File: config.mk
export PLATFORM = asap7
export DESIGN_NAME = useq
export DESIGN_NICKNAME = d
export VERILOG_FILES = /design/src/rtl/useq.sv
export SDC_FILE = /design/constraint.sdc
export NUM_CORES = 1
export LEC_CHECK = 0
export ABC_CLOCK_PERIOD_IN_PS = 560
export BUFFER_PORTS_ARGS = -buffer_cell BUFx2_ASAP7_75t_R
export CAP_MARGIN = 0
export CORE_ASPECT_RATIO = 1.1
export CORE_UTILIZATION = 25
export CORNER = BC
export DETAILED_ROUTE_END_ITERATION = 12
export GPL_ROUTABILITY_DRIVEN = 0
export PLACE_DENSITY = 0.44
export SLEW_MARGIN = 15
export SYNTH_ARGS = -nofsm -noshare
export SYNTH_HDL_FRONTEND = slang
export SYNTH_SLANG_ARGS = --single-unit
export TNS_END_PERCENT = 5
File: constraint.sdc
# times in ps, capacitances in fF
create_clock -name clk -period 560 [get_ports clk]
set_clock_uncertainty 5 [all_clocks]
set_input_delay 28 -clock clk [delete_from_list [all_inputs] [get_ports clk]]
set_output_delay 28 -clock clk [all_outputs]
set_load 5 [all_outputs]
File: src/rtl/useq.sv
// Microcode sequencer: computes the next microcode ROM address from the control word,
// with a return stack, finisher register, WAIT/HALT handling and NMI/IRQ vectoring.
module useq #(
    parameter int unsigned AW       = 9,
    parameter int unsigned NIRQ     = 4,
    parameter int unsigned DEPTH    = 4,
    parameter int unsigned FIN_BASE = 'h140,
    parameter int unsigned VEC_BASE = 'h1E0,
    parameter int unsigned RST_VEC  = 'h1F0
) (
    input  logic            clk,
    input  logic            reset,
    input  logic            rdy,
    input  logic [7:0]      db,
    input  logic [2:0]      uc_seq,
    input  logic [AW-2:0]   uc_next,
    input  logic [4:0]      uc_fin,
    input  logic [NIRQ-1:0] irq,
    input  logic            i_flag,
    input  logic            nmi,
    output logic [AW-1:0]   uaddr,
    output logic            sync,
    output logic [NIRQ:0]   int_ack,
    output logic            halted,
    output logic            waiting,
    output logic            err
);

    localparam int unsigned SPW = $clog2(DEPTH + 1);
    localparam int unsigned IW  = (DEPTH > 1) ? $clog2(DEPTH) : 1;
    localparam int unsigned IDW = $clog2(NIRQ + 1);
    localparam int unsigned AKW = NIRQ + 1;

    typedef enum logic [2:0] {
        OP_FETCH     = 3'b000,
        OP_NEXT      = 3'b001,
        OP_FINISH    = 3'b010,
        OP_NEXT_SAVE = 3'b011,
        OP_CALL      = 3'b100,
        OP_RET       = 3'b101,
        OP_WAIT      = 3'b110,
        OP_HALT      = 3'b111
    } op_e;

    typedef enum logic [1:0] {
        S_RUN  = 2'd0,
        S_WAIT = 2'd1,
        S_HALT = 2'd2
    } state_e;

    state_e         state, state_nxt;
    logic [AW-1:0]  cur;
    logic [AW-1:0]  stk [DEPTH];
    logic [SPW-1:0] sp;
    logic [4:0]     fin;
    logic           nmi_q, take_nmi;

    op_e            op;
    logic           wake, empty, full, fetch_like, int_pend, take_ack;
    logic [IDW-1:0] id;
    logic [AW-1:0]  nxt_addr, top, jump;

    // Next-address selection, interrupt arbitration and next-state logic
    always_comb begin
        op         = op_e'(uc_seq);
        state_nxt  = state;
        id         = '0;
        int_pend   = take_nmi;
        empty      = (sp == '0);
        full       = (sp == SPW'(DEPTH));
        wake       = (|irq) | take_nmi;
        jump       = {1'b1, uc_next};
        top        = stk[IW'(sp - SPW'(1))];
        nxt_addr   = cur;

        if (state == S_HALT) begin
            op = OP_HALT;
        end else if (state == S_WAIT) begin
            op = OP_WAIT;
        end

        // Lowest-numbered irq wins; NMI pre-empts all of them
        if (!take_nmi && !i_flag) begin
            for (int k = NIRQ - 1; k >= 0; k--) begin
                if (irq[k]) begin
                    id       = IDW'(k + 1);
                    int_pend = 1'b1;
                end
            end
        end

        // An underflowing RET degrades to an instruction fetch
        fetch_like = (op == OP_FETCH) || ((op == OP_RET) && empty);

        case (op)
            OP_NEXT, OP_NEXT_SAVE, OP_CALL: nxt_addr = jump;
            OP_FINISH: nxt_addr = AW'(FIN_BASE + 32'(fin));
            OP_RET:    nxt_addr = top;
            OP_WAIT:   nxt_addr = wake ? jump : cur;
            default:   nxt_addr = cur;
        endcase
        if (fetch_like) begin
            nxt_addr = int_pend ? AW'(VEC_BASE + 32'(id)) : AW'(db);
        end

        take_ack = rdy & fetch_like & int_pend;

        if (rdy) begin
            case (op)
                OP_HALT: state_nxt = S_HALT;
                OP_WAIT: state_nxt = wake ? S_RUN : S_WAIT;
                default: state_nxt = S_RUN;
            endcase
        end
    end

    always_comb begin
        uaddr   = reset ? nxt_addr : AW'(RST_VEC);
        sync    = reset & fetch_like;
        int_ack = (reset && take_ack) ? (AKW'(1) << id) : '0;
        halted  = reset & (op == OP_HALT);
        waiting = reset & (op == OP_WAIT) & ~wake;
    end

    // NMI edge capture runs regardless of rdy; everything else advances only on rdy
    always_ff @(posedge clk or negedge reset) begin
        if (!reset) begin
            state    <= S_RUN;
            cur      <= AW'(RST_VEC);
            sp       <= '0;
            fin      <= '0;
            err      <= 1'b0;
            nmi_q    <= 1'b0;
            take_nmi <= 1'b0;
        end else begin
            nmi_q    <= nmi;
            take_nmi <= (nmi & ~nmi_q) | (take_nmi & ~take_ack);
            if (rdy) begin
                state <= state_nxt;
                cur   <= nxt_addr;
                if (op == OP_NEXT_SAVE) begin
                    fin <= uc_fin;
                end
                if (op == OP_CALL) begin
                    if (full) begin
                        err <= 1'b1;
                    end else begin
                        sp <= sp + SPW'(1);
                    end
                end
                if (op == OP_RET) begin
                    if (empty) begin
                        err <= 1'b1;
                    end else begin
                        sp <= sp - SPW'(1);
                    end
                end
            end
        end
    end

    // Stack storage needs no reset: the pointer defines which entries are valid
    always_ff @(posedge clk) begin
        if (reset && rdy && (op == OP_CALL) && !full) begin
            stk[IW'(sp)] <= cur + AW'(1);
        end
    end

endmodule

### After elaboration in Yosys (flattened, before gate mapping)

Memory sizes are Yosys's and may differ from the RTL's.
Cells that the tools add are included.

* add/sub/neg operators: 5
* eq/ne operators: 10
* shift operators: 1
* mux-type cells: 30
* bitwise logic cells: 13
* reduce and logical (&&, ||, !) cells: 15

Operator list (number)
* 9-bit 2-to-1 mux: 4
* 9-bit case mux with 4 select lines: 1
* 3-bit 2-to-1 mux: 11
* 3-bit == test, second input constant: 5
* 1-bit 2-to-1 mux: 12
* 9-bit by 1-bit adder with 9-bit output, second input constant: 1
* 9-bit by 3-bit adder with 9-bit output, first input constant: 1
* 9-bit by 5-bit adder with 9-bit output, first input constant: 1
* 1-bit bitwise AND: 8
* 3-bit by 2-bit == test with 1-bit output, second input constant: 2
* 1-bit logical AND: 6
* 3-bit zero test: 2
* 5-bit 2-to-1 mux: 1
* 1-bit by 3-bit left shift with 5-bit output, first input constant: 1
* 2-bit case mux with 2 select lines: 1
* 4-bit OR reduction: 1
* 3-bit by 1-bit adder with 3-bit output, second input constant: 1
* 3-bit by 1-bit == test with 1-bit output, second input constant: 1
* 1-bit zero test: 3
* 1-bit inverter: 3
* 3-bit OR reduction: 1
* 3-bit by 1-bit subtractor with 3-bit output, second input constant: 1
* 2-bit by 1-bit == test with 1-bit output, second input constant: 1
* 2-bit == test, second input constant: 1
* 3 further kinds: 4

* register bits: 22
* memory bits (writable): 36
* input bits: 33
* output and inout bits: 18
* word-level logic and storage cells: 82
* memories kept: 1

Memory list
* stk: depth 4, width 9, read ports 1, clocked after Yosys merged registers in 0, wr ports 1, line 53 `logic [AW-1:0] stk [DEPTH];`

### Depth between registers and ports, before layout

Gate-level depths: netlist of the first run.

* depth in word-level cells: 11
* gate-level depth with buffers: 8
* depth with buffers taken out: 5

### Worst setup path before layout of the first run

No wires, ideal clock.

* path kind: flip-flop to output port
* start point: register state[1]
* end point: output port uaddr[0]
* data arrival time: 205.9 ps
* data required time: 527.0 ps
* slack: 321.1 ps
* stages on the path, launching flop included: 8
* cell sequence: DFFASRHQNx1 BUFx6f XNOR2x1 OA211x2 BUFx4f BUFx6f OR5x1 OA211x2

* cells in the longest elaborated chain, start to end: 8

RTL lines
* start: declaration: line 51 `state_e state, state_nxt;`
* start signal: assignment: line 139 `state <= state_nxt;`
* 2-bit by 1-bit == test with 1-bit output: line 78 `end else if (state == S_WAIT) begin`
* 3-bit 2-to-1 mux: line 78
* 3-bit 2-to-1 mux *: line 76 `if (state == S_HALT) begin`
* 3-bit by 2-bit == test with 1-bit output, or another cell as far along: line 95 `case (op)`
* 3-bit OR reduction or 1-bit logical AND (tied branches): line 95, 93
* 9-bit case mux with 4 select lines or 1-bit logical OR (tied branches): line 95, 93
* 9-bit 2-to-1 mux *: line 102 `if (fetch_like) begin`
* 9-bit 2-to-1 mux *: line 118 `uaddr = reset ? nxt_addr : AW'(RST_VEC);`
* end: declaration: line 21 `output logic [AW-1:0] uaddr,`

Mark *: on every way between the ends. The rest lies on a longest branch, timed or not.

### Final worst setup path of the first run

* start point: register sp[1]
* end point: output port uaddr[3]

* cells in the longest elaborated chain, start to end: 5

RTL lines
* start: declaration: line 54 `logic [SPW-1:0] sp;`
* start signal: assignment: line 148 `sp <= sp + SPW'(1);`
* start signal: assignment: line 155 `sp <= sp - SPW'(1);`
* 3-bit by 1-bit subtractor with 3-bit output or 3-bit zero test (tied branches)
* memory read 4 x 9 bit or 1-bit logical AND (tied branches)
* 9-bit case mux with 4 select lines or 1-bit logical OR (tied branches): line 95, 93
* 9-bit 2-to-1 mux *: line 102
* 9-bit 2-to-1 mux *: line 118

Marks and branches as above.

==> results.sh, run 1 <==
export IMPL_setup_tns_ps=0
export IMPL_synth_cell_types=41
export IMPL_numPortBuffers=50
export IMPL_die_area_um2=306
export IMPL_end_kind="output pin"
export IMPL_hold_path_class="in2async"
export IMPL_fin_cells=671
export IMPL_htreeDepth=3
export IMPL_antenna_cells=0
export IMPL_maxCapViolations=0
export IMPL_pre_cts_slack_ps=234
export IMPL_firstDrtPassIters=4
export IMPL_viasPerCell=6.82
export IMPL_die_w_um=16.8
export IMPL_power_internal_w=0.000463
export IMPL_syn_area_um2=59.9
export IMPL_power_switching_w=0.000272
export IMPL_syn_area_per_cell_um2=0.123
export IMPL_worstPathArrival_ps=347
export IMPL_fmax_mhz=2630
export IMPL_irDropWorstVdd_uv=2040
export IMPL_slew_headroom=0.432
export IMPL_rsz0062_at_grt="no"
export IMPL_hold_violations=1
export IMPL_cp_required_ps=527
export IMPL_rows=59
export IMPL_synthXorXnorAreaFrac=0.0243
export IMPL_synth_compound_area_share=0.276
export IMPL_wirelength_um=1490
export IMPL_gr_usage_all_layers=0.0599
export IMPL_clk_latency_ps=49
export IMPL_fp_coreArea_um2=234
export IMPL_synth_most_common_cell="NAND2x1"
export IMPL_tightest_slew_ps=182
export IMPL_grt_pass1_vias=4372
export IMPL_area_growth_pct=12.7
export IMPL_vias=4575
export IMPL_drive_gt1_frac=0.418
export IMPL_place_hpwl_um=1100
export IMPL_drcViolationCount=0
export IMPL_post_route_period_util=0.678
export IMPL_cts_sinks=58
export IMPL_syn_inst=487
export IMPL_synth_comb_area_leader="simple AND/OR/NAND/NOR gates"
export IMPL_initial_core_util=0.256
export IMPL_path_clk_slew_ps=19
export IMPL_ys_dominant_reg_cell="DFFHQNx1"
export IMPL_yosysSeqAreaShare=0.314
export IMPL_synth_warnings=1
export IMPL_ioPinCount=51
export IMPL_ant_nets=0
export IMPL_clockPowerShare=0.195
export IMPL_synth_area_leaders="DFFHQNx1 18%, DFFASRHQNx1 14%, OA21x2 11%"
export IMPL_avgRoutedWirePerCell_um=2.23
export IMPL_setup_slack_ps=180
export IMPL_synth_top_area_share=0.175
export IMPL_cts_root_buffer="BUFx4"
export IMPL_cts_tree="built"
export IMPL_layout_min_cycle_time_ps=380
export IMPL_critPathMaxFanout=30
export IMPL_num_nets_final=581
export IMPL_start_kind="flip-flop"
export IMPL_synth_async_reset_ratio=0.379
export IMPL_timing_hold_ws_ps=-0.100
export IMPL_synth_area_leader_cell="DFFHQNx1"
export IMPL_switching_share=0.370
export IMPL_synthTopCellsByCount="74 x NAND2x1, 67 x OA21x2, 52 x INVx1, 41 x OA211x2, 36 x DFFHQNx1"
export IMPL_setup_viol=0
export IMPL_synth_fa_ha_area_frac=0.00438
export IMPL_cts_made_buffers=9
export IMPL_cts_resized=0
export IMPL_power_frac_comb=0.398
export IMPL_power_per_cell_area_mw_per_mm2=10900
export IMPL_pwr_share_seq=0.406
export IMPL_grt_pass1_wl_um=2280
export IMPL_grt_overflow_total=0
export IMPL_outcome="complete, but fails checks"
export IMPL_drt_first_iter_violations=99
export IMPL_ys_seq_elements=58
export IMPL_cts_max_path_buffers=2
export IMPL_die_y_um=18.2
export IMPL_violations="negative hold slack"
export IMPL_placedCellCount=641
export IMPL_critPathKind="reg2out"
export IMPL_p_leak_nw=40.3
export IMPL_grt_max_degree=37
export IMPL_utilization=0.289
export IMPL_yosys_area_share_simple=0.283
export IMPL_drv_slew=0
repair_timing:
| item | 4_1_cts | 5_1_grt |
|---|---|---|
| hold buffers | 14 | 0 |
| endpoints found under the hold margin | 22 | 0 |
| setup buffers | 0 | 0 |
power groups by stage:
| stage | clock network (W) | logic [W] | registers, W |
|---|---|---|---|
| floorplan | 0 | 0.000291 | 0.000271 |
| global placement | 0 | 0.000290 | 0.000305 |
| detailed placement | 0 | 0.000290 | 0.000305 |
| CTS | 0.000146 | 0.000294 | 0.000299 |
| global route | 0.000152 | 0.000307 | 0.000303 |
| finish | 0.000143 | 0.000293 | 0.000299 |
per-stage QoR:
stage / total power [W] / cell area [µm²]
finish: 0.000735 / 67.5
floorplan: 0.000562 / 60.8
global placement: 0.000595 / 64.6
CTS: 0.000740 / 67.5
detailed placement: 0.000595 / 64.6
global route: 0.000762 / 67.5
flip-flops by register name, indices dropped and copies added, names as in the netlist:
name and cells:
stk 36, cur 9, fin 5, sp 3, state 2, err 1
nmi_q 1, take_nmi 1
logic make-up after synthesis:
family	Yosys count
buf+inv	90
fa+ha+maj	2
other cells	1
flops	58
simple gates	180
xor+xnor	9
compound gates	147
layer usage:
layer,share of wire,wire [µm],GRT usage,vias up
M7,0,0,0,-
M6,0,0,0,0
M5,0.029,44,0.0179,0
M4,0.059,88,0.0170,40
M3,0.50,744,0.125,184
M2,0.41,617,0.132,2564
M1,-,-,-,1787
final cells by class:
type	instances	area, µm²
fillers	1136	166
multi-input cells	338	35.2
flip-flops and latches	58	18.8
repair buffers	65	4.75
well taps	118	3.44
inverters	54	2.39
clock buffers	10	1.36
tie cells	22	0.962
clock inverters	6	0.569
layout by cell type (no fill, tap or decap), types with 2 or more instances in the layout:
cell         Yosys  layout
NAND2x1         74      74
OA21x2          67      67
BUFx2           22      64
INVx1           52      52
OA211x2         41      41
DFFHQNx1        36      36
DFFASRHQNx1     22      22
TIEHIx1          1      22
NOR2x1          21      21
AO21x1          15      15
OR4x1           14      14
AND2x2          13      13
AND3x1          13      13
AND4x1          11      11
OR2x2           10      10
OR5x1            9       9
BUFx4            0       9
OAI21x1          7       7
OR3x1            5       5
XNOR2x2          5       5
NOR3x1           4       4
AOI21x1          4       4
NAND3x1          3       3
AO31x2           3       3
XOR2x2           3       3
AO221x1          3       3
INVx5            0       3
INVx2            2       2
MAJx2            2       2
INVx3            0       2
worst max-delay path: stages (launching register included):
cell and delay, ps:
DFFASRHQNx1 117, AND5x1 46, OA211x2 43, INVx1 27
AO21x1 24, AND3x1 15, BUFx2 20
worst paths after layout:
| check | start | to | slack, ps | depth (start not counted) |
|---|---|---|---|---|
| setup / recovery | sp[1] | uaddr[3] | 180 | 6 |
| hold / removal | reset | state[0] | -0.1 | 2 |
| setup reg to reg | sp[1] | cur[3] | 256 | 5 |
| hold reg to reg | nmi_q | take_nmi | 37 | 1 |
| max in group asynchronous | reset | cur[6] | 474 | 2 |
| min in group clk | nmi | nmi_q | 8 | 4 |
Note: power is estimated with default switching activity, not from simulation.
==> run 2: changes to the inputs <==
- ABC_AREA: default -> 1
- ABC_CLOCK_PERIOD_IN_PS: 560 -> 320
- PLACE_DENSITY: 0.44 -> 0.45
- clock period: 560 -> 320 ps (I/O delays scaled with it)
==> run 2 against run 1 <==
The flow now finishes without violations. Flip-flop and latch count is the same. Setup slack worse by 170 ps. First-iteration DRC count shrank 70%. Largest cell class unchanged.
==> results.sh, run 2 <==
export IMPL_outcome="finished, final reports clean"
export IMPL_drv_slew=0
export IMPL_synth_async_reset_ratio=0.379
export IMPL_cts_made_buffers=9
export IMPL_synth_comb_area_leader="simple AND/OR/NAND/NOR gates"
export IMPL_firstDrtPassIters=2
export IMPL_placed_cell_area_um2=66.6
export IMPL_p_leak_nw=41.9
export IMPL_place_hpwl_um=1090
export IMPL_power_per_cell_area_mw_per_mm2=21100
export IMPL_regArea_um2=18.8
export IMPL_cts_sinks=58
export IMPL_rsz0062_at_grt="yes"
export IMPL_critical_path_cell_count=13
export IMPL_viasPerCell=6.18
export IMPL_clk_latency_ps=48
export IMPL_fin_cells=723
export IMPL_fp_coreArea_um2=233
export IMPL_cp_required_ps=299
export IMPL_critPathMostFrequentCell="OAI21x1"
export IMPL_slowest_stage="DFFASRHQNx1"
export IMPL_rows=59
export IMPL_synth_fa_ha_area_frac=0.00221
export IMPL_reg2reg_slack_ps=63
export IMPL_vias=4471
export IMPL_die_area_um2=303
export IMPL_largest_register="stk"
export IMPL_synth_top_area_share=0.177
export IMPL_synthXorXnorAreaFrac=0.0189
export IMPL_end_kind="output pin"
export IMPL_ys_dominant_reg_cell="DFFHQNx1"
export IMPL_crit_path_cell_trace="BUFx6f -> INVx4 -> OAI21x1 -> NOR2x2 -> BUFx4f -> AND3x1 -> AOI21x1 -> BUFx10 -> INVx2 -> NAND2x1 -> OAI21x1 -> NOR2x1 -> BUFx2"
export IMPL_layout_min_cycle_time_ps=311
export IMPL_endpoint="uaddr[0]"
export IMPL_grt_overflow_total=0
export IMPL_grtUsagem3=0.126
export IMPL_gr_usage_all_layers=0.0592
export IMPL_final_cell_mix="87 x BUFx2, 79 x NOR2x1, 63 x NAND2x1"
export IMPL_maxCapViolations=0
export IMPL_cp_slowest_stage_delay_ps=46
export IMPL_cts_root_buffer="BUFx4"
export IMPL_numPortBuffers=50
export IMPL_ant_nets=0
export IMPL_hold_path_class="in2reg"
export IMPL_multi_input_comb_area_um2=36.4
export IMPL_mostFrequentLayoutCell="BUFx2"
export IMPL_fin_area_um2=73.2
export IMPL_reg2reg_depth=11
export IMPL_ys_seq_elements=58
export IMPL_ioPinCount=51
export IMPL_fmax_mhz=3220
export IMPL_worstPathArrival_ps=290
export IMPL_yosysSeqAreaShare=0.317
export IMPL_hold_violations=0
export IMPL_num_nets_final=634
export IMPL_yosys_area_share_simple=0.319
export IMPL_cts_tree="built"
export IMPL_cts_max_path_buffers=2
export IMPL_fillers=1177
export IMPL_initial_core_util=0.255
export IMPL_avgRoutedWirePerCell_um=1.96
export IMPL_worstSetupStartpoint="state[1]"
export IMPL_critPathKind="reg2out"
export IMPL_grt_max_degree=31
export IMPL_reg_top3="stk: 36 flops, cur: 9 flops, fin: 5 flops"
export IMPL_grtUsagem2=0.126
export IMPL_hp_start="db[6]"
export IMPL_start_kind="flip-flop"
export IMPL_grt_use_m4=0.0198
export IMPL_setup_viol=0
export IMPL_tightest_slew_ps=101
export IMPL_die_y_um=18.2
export IMPL_die_w_um=16.7
export IMPL_dr_wl_m3_um=734
export IMPL_worst_path_buf_inv=6
export IMPL_syn_area_per_cell_um2=0.126
export IMPL_slew_headroom=0.685
export IMPL_busiest_layer="M3"
export IMPL_drcViolationCount=0
export IMPL_drt_m2_wl_um=572
export IMPL_synth_cell_types=36
export IMPL_htreeDepth=3
export IMPL_synthTopCellsByCount="79 x NOR2x1, 64 x NAND2x1, 54 x OAI21x1, 40 x INVx1"
export IMPL_largest_reg_flops=36
export IMPL_syn_area_um2=59.4
export IMPL_critPathMaxFanout=19
export IMPL_syn_inst=471
export IMPL_synth_area_leader_cell="DFFHQNx1"
export IMPL_r2r_start="state[0]"
export IMPL_irDropWorstVdd_uv=4700
export IMPL_setup_tns_ps=0
export IMPL_synth_warnings=1
export IMPL_drive_gt1_frac=0.289
export IMPL_critical_path_top_delay_family="buffers and inverters"
export IMPL_synth_area_leaders="DFFHQNx1 18%, DFFASRHQNx1 14%, NOR2x1 12%"
export IMPL_area_growth_pct=23.3
export IMPL_drt_first_iter_violations=30
export IMPL_synth_most_common_cell="NOR2x1"
export IMPL_reg2reg_to="stk[2][5]"
export IMPL_wirelength_um=1420
export IMPL_post_route_period_util=0.970
export IMPL_placedCellCount=654
export IMPL_synth_compound_area_share=0.272
export IMPL_grt_pass1_wl_um=2250
export IMPL_path_clk_slew_ps=16
export IMPL_route_m4_wl_um=86
export IMPL_antenna_cells=0
export IMPL_grt_pass1_vias=4378
run 2: cell count changes after synthesis, sizes merged, moves of 10 or more:
cell and delta:
BUF -17, AOI21 +29, AO21 +21, OA211 -41, AND2 -10, NOR2 +63
OA21 -60, OAI21 +47
run 2: metal layers:
layer / part of all wire / vias to the layer above
M7: 0 / -
M6: 0 / 0
M1: - / 1797
M2: 0.40 / 2503
M3: 0.52 / 145
M5: 0.018 / 0
M4: 0.061 / 26
run 2: worst register-to-register path, delay by kind of cell, from the launching register on:
family	cells	stage delay, ps
simple gates	6	116
buf+inv	3	60
flops	1	50
compound gates	2	16
run 2: area by class of cell:
type	count	share of cell area
flip-flops and latches	58	0.257
tie cells	22	0.0131
repair buffers	117	0.126
inverters	46	0.0299
clock buffers	13	0.0277
well taps	118	0.0470
multi-input cells	347	0.497
clock inverters	2	0.00199
run 2: cell families after synthesis:
kind of cell / count (synthesis)
and+or+nand+nor: 194
xor gates and xnor gates: 7
buffers and inverters: 65
other: 1
adders and majority gates: 1
DFF: 58
AOI/OAI and AO/OA: 145
run 2: metrics by stage:
step	total power (W)	hold WS, ps	worst slack, ps	util
3_3_place_gp	0.00123	13.2	31.4	0.286
4_1_cts	0.00156	1.10	1.65	0.312
3_5_place_dp	0.00124	13.4	27.1	0.286
5_1_grt	0.00161	2.89	-1.25	0.314
6_report	0.00155	2.85	9.45	0.314
2_1_floorplan	0.00114	-14.8	66.6	-
run 2: worst min path at each step:
stage,to,depth (start not counted)
floorplan,cur[4],0
global placement,nmi_q,1
detailed placement,nmi_q,1
CTS,cur[6],6
global route,cur[6],6
finish,cur[6],6
run 2: timing repair:
item	4_1_cts	5_1_grt
resized for setup	0	6
hold endpoints to repair	38	0
pin swaps	4	2
setup endpoints to repair	14	11
hold buffers	39	0
cloned	0	0
setup buffers	12	3
run 2: power by group:
part           internal, W  switching [W]  leakage [nW]
registers         0.000446      0.0000935          7.48
clock network     0.000168       0.000112          1.87
logic             0.000301       0.000428          32.6
total             0.000914       0.000633          41.9
==> run 3: changes to the inputs <==
- CORE_UTILIZATION: 25 -> 54
- PLACE_DENSITY: 0.45 -> 0.8
- TNS_END_PERCENT: 5 -> 10
==> run 3 against run 2 <==
Combinational power is 2% lower. Utilization is 35 points higher. Sequential power hardly changed. Critical path type unchanged. Final cell count is 6.1% lower. Largest power group unchanged. Routed wire length is 10% lower.
==> results.sh, run 3 (synthesis gave the netlist of run 2 again) <==
export IMPL_outcome="finished, final reports clean"
export IMPL_htreeDepth=3
export IMPL_multi_input_comb_area_um2=36.3
export IMPL_p_leak_nw=40.9
export IMPL_drive_gt1_frac=0.280
export IMPL_switching_share=0.416
export IMPL_path_clk_slew_ps=17
export IMPL_power_per_cell_area_mw_per_mm2=21200
export IMPL_avgRoutedWirePerCell_um=1.88
export IMPL_slew_headroom=0.701
export IMPL_pwr_share_seq=0.357
export IMPL_final_cell_mix="83 x BUFx2, 79 x NOR2x1, 64 x NAND2x1"
export IMPL_antenna_cells=0
export IMPL_area_growth_pct=19.9
export IMPL_numPortBuffers=50
export IMPL_fillers=557
export IMPL_largest_reg_flops=36
export IMPL_drt_first_iter_violations=94
export IMPL_drcViolationCount=0
export IMPL_clockPowerShare=0.169
export IMPL_hold_violations=0
export IMPL_firstDrtPassIters=3
export IMPL_cp_required_ps=299
export IMPL_wirelength_um=1280
export IMPL_die_y_um=13.0
export IMPL_grt_pass1_wl_um=2050
export IMPL_reg2reg_depth=10
export IMPL_drv_slew=0
export IMPL_ant_nets=0
export IMPL_power_frac_comb=0.474
export IMPL_layout_min_cycle_time_ps=313
export IMPL_setup_viol=0
export IMPL_cts_made_buffers=9
export IMPL_die_area_um2=156
export IMPL_tightest_slew_ps=95.8
export IMPL_power_internal_w=0.000881
export IMPL_worstPathArrival_ps=292
export IMPL_critPathKind="reg2out"
export IMPL_cts_root_buffer="BUFx4"
export IMPL_cts_tree="built"
export IMPL_power_switching_w=0.000628
export IMPL_hold_depth=5
export IMPL_initial_core_util=0.554
export IMPL_mostFrequentLayoutCell="BUFx2"
export IMPL_ioPinCount=51
export IMPL_num_nets_final=627
export IMPL_fmax_mhz=3190
export IMPL_post_route_period_util=0.978
export IMPL_grt_max_degree=31
export IMPL_end_kind="output pin"
export IMPL_grt_overflow_total=0
export IMPL_die_w_um=12.0
export IMPL_start_kind="flip-flop"
export IMPL_rows=40
export IMPL_irDropWorstVdd_uv=6820
export IMPL_grt_pass1_vias=4317
export IMPL_timing_hold_ws_ps=1.32
export IMPL_regArea_um2=18.8
export IMPL_largest_register="stk"
export IMPL_cts_sinks=58
export IMPL_utilization=0.664
export IMPL_gr_usage_all_layers=0.102
export IMPL_fp_coreArea_um2=107
export IMPL_clk_latency_ps=47
export IMPL_hold_path_class="in2reg"
export IMPL_vias=4617
export IMPL_reg_top3="stk: 36 flops, cur: 9 flops, fin: 5 flops"
export IMPL_viasPerCell=6.80
export IMPL_cts_max_path_buffers=2
export IMPL_critPathMaxFanout=11
export IMPL_place_hpwl_um=937
export IMPL_maxCapViolations=0
## run 3: cell count changes in the layout (fill, tap and decap cells not counted), sizes merged
cell | before | now
INV | 48 | 49
BUF | 130 | 123
## run 3: repair_timing
| item | CTS | global route |
|---|---|---|
| setup endpoints to repair | 14 | 13 |
| pin swaps | 0 | 3 |
| hold buffers | 32 | 0 |
| resized for setup | 1 | 2 |
| cloned | 0 | 0 |
| setup buffers | 5 | 12 |
| endpoints found under the hold margin | 38 | 0 |
## run 3: cell type report
cell class	instances	area share
multi-input combinational	347	0.510
sequential	58	0.264
timing repair buffer	110	0.120
tap	80	0.0327
inverter	46	0.0307
clock buffer	13	0.0250
tie	22	0.0135
clock inverter	3	0.00307
## run 3: stage by stage
stage          instances  area (µm²)  setup TNS (ps)  worst slack (ps)  power [W]
6_report             679        71.2               0              6.94    0.00151
5_1_grt              679        71.2           -8.34             -2.83    0.00156
4_1_cts              667        70.1          -0.431            -0.431    0.00150
3_5_place_dp         614        65.2               0              28.6    0.00122
3_3_place_gp         614        65.2               0              32.2    0.00121
2_1_floorplan        492        60.3               0              66.6    0.00114
## run 3: critical path, cell delays in order (launching register included)
cell and delay [ps]:
DFFASRHQNx1 44, BUFx6f 19, INVx4 7, NAND2x1 12, NAND2x2 26, INVx4 16, NAND2x2 14, OAI21x1 12
BUFx6f 18, NAND2x1 12, NAND3x1 9, OAI21x1 15, NOR2x1 9, BUFx2 23
## run 3: routing by layer
layer,up-vias,track usage,part of all wire,routed length [µm]
M1,1784,-,-,-
M2,2510,0.214,0.35,444
M3,295,0.222,0.53,678
M4,28,0.0289,0.10,127
M5,0,0.0265,0.020,26
M6,0,0,0,0
M7,-,0,0,0
## run 3: final timing paths
kind                             from        end  slack [ps]
max                          state[1]   uaddr[0]           7
min                        uc_next[4]     cur[4]           1
max reg2reg                  state[0]  stk[2][4]          57
min reg2reg                 stk[0][2]  stk[0][2]          30
max in group asynchronous       reset     cur[5]         253
min in group asynchronous       reset        err           6
## run 3: power groups by stage
stage	logic, W	registers (W)	clock network, W
finish	0.000716	0.000539	0.000255
global route	0.000746	0.000546	0.000265
CTS	0.000702	0.000540	0.000255
detailed placement	0.000673	0.000551	0
global placement	0.000666	0.000549	0
floorplan	0.000598	0.000539	0
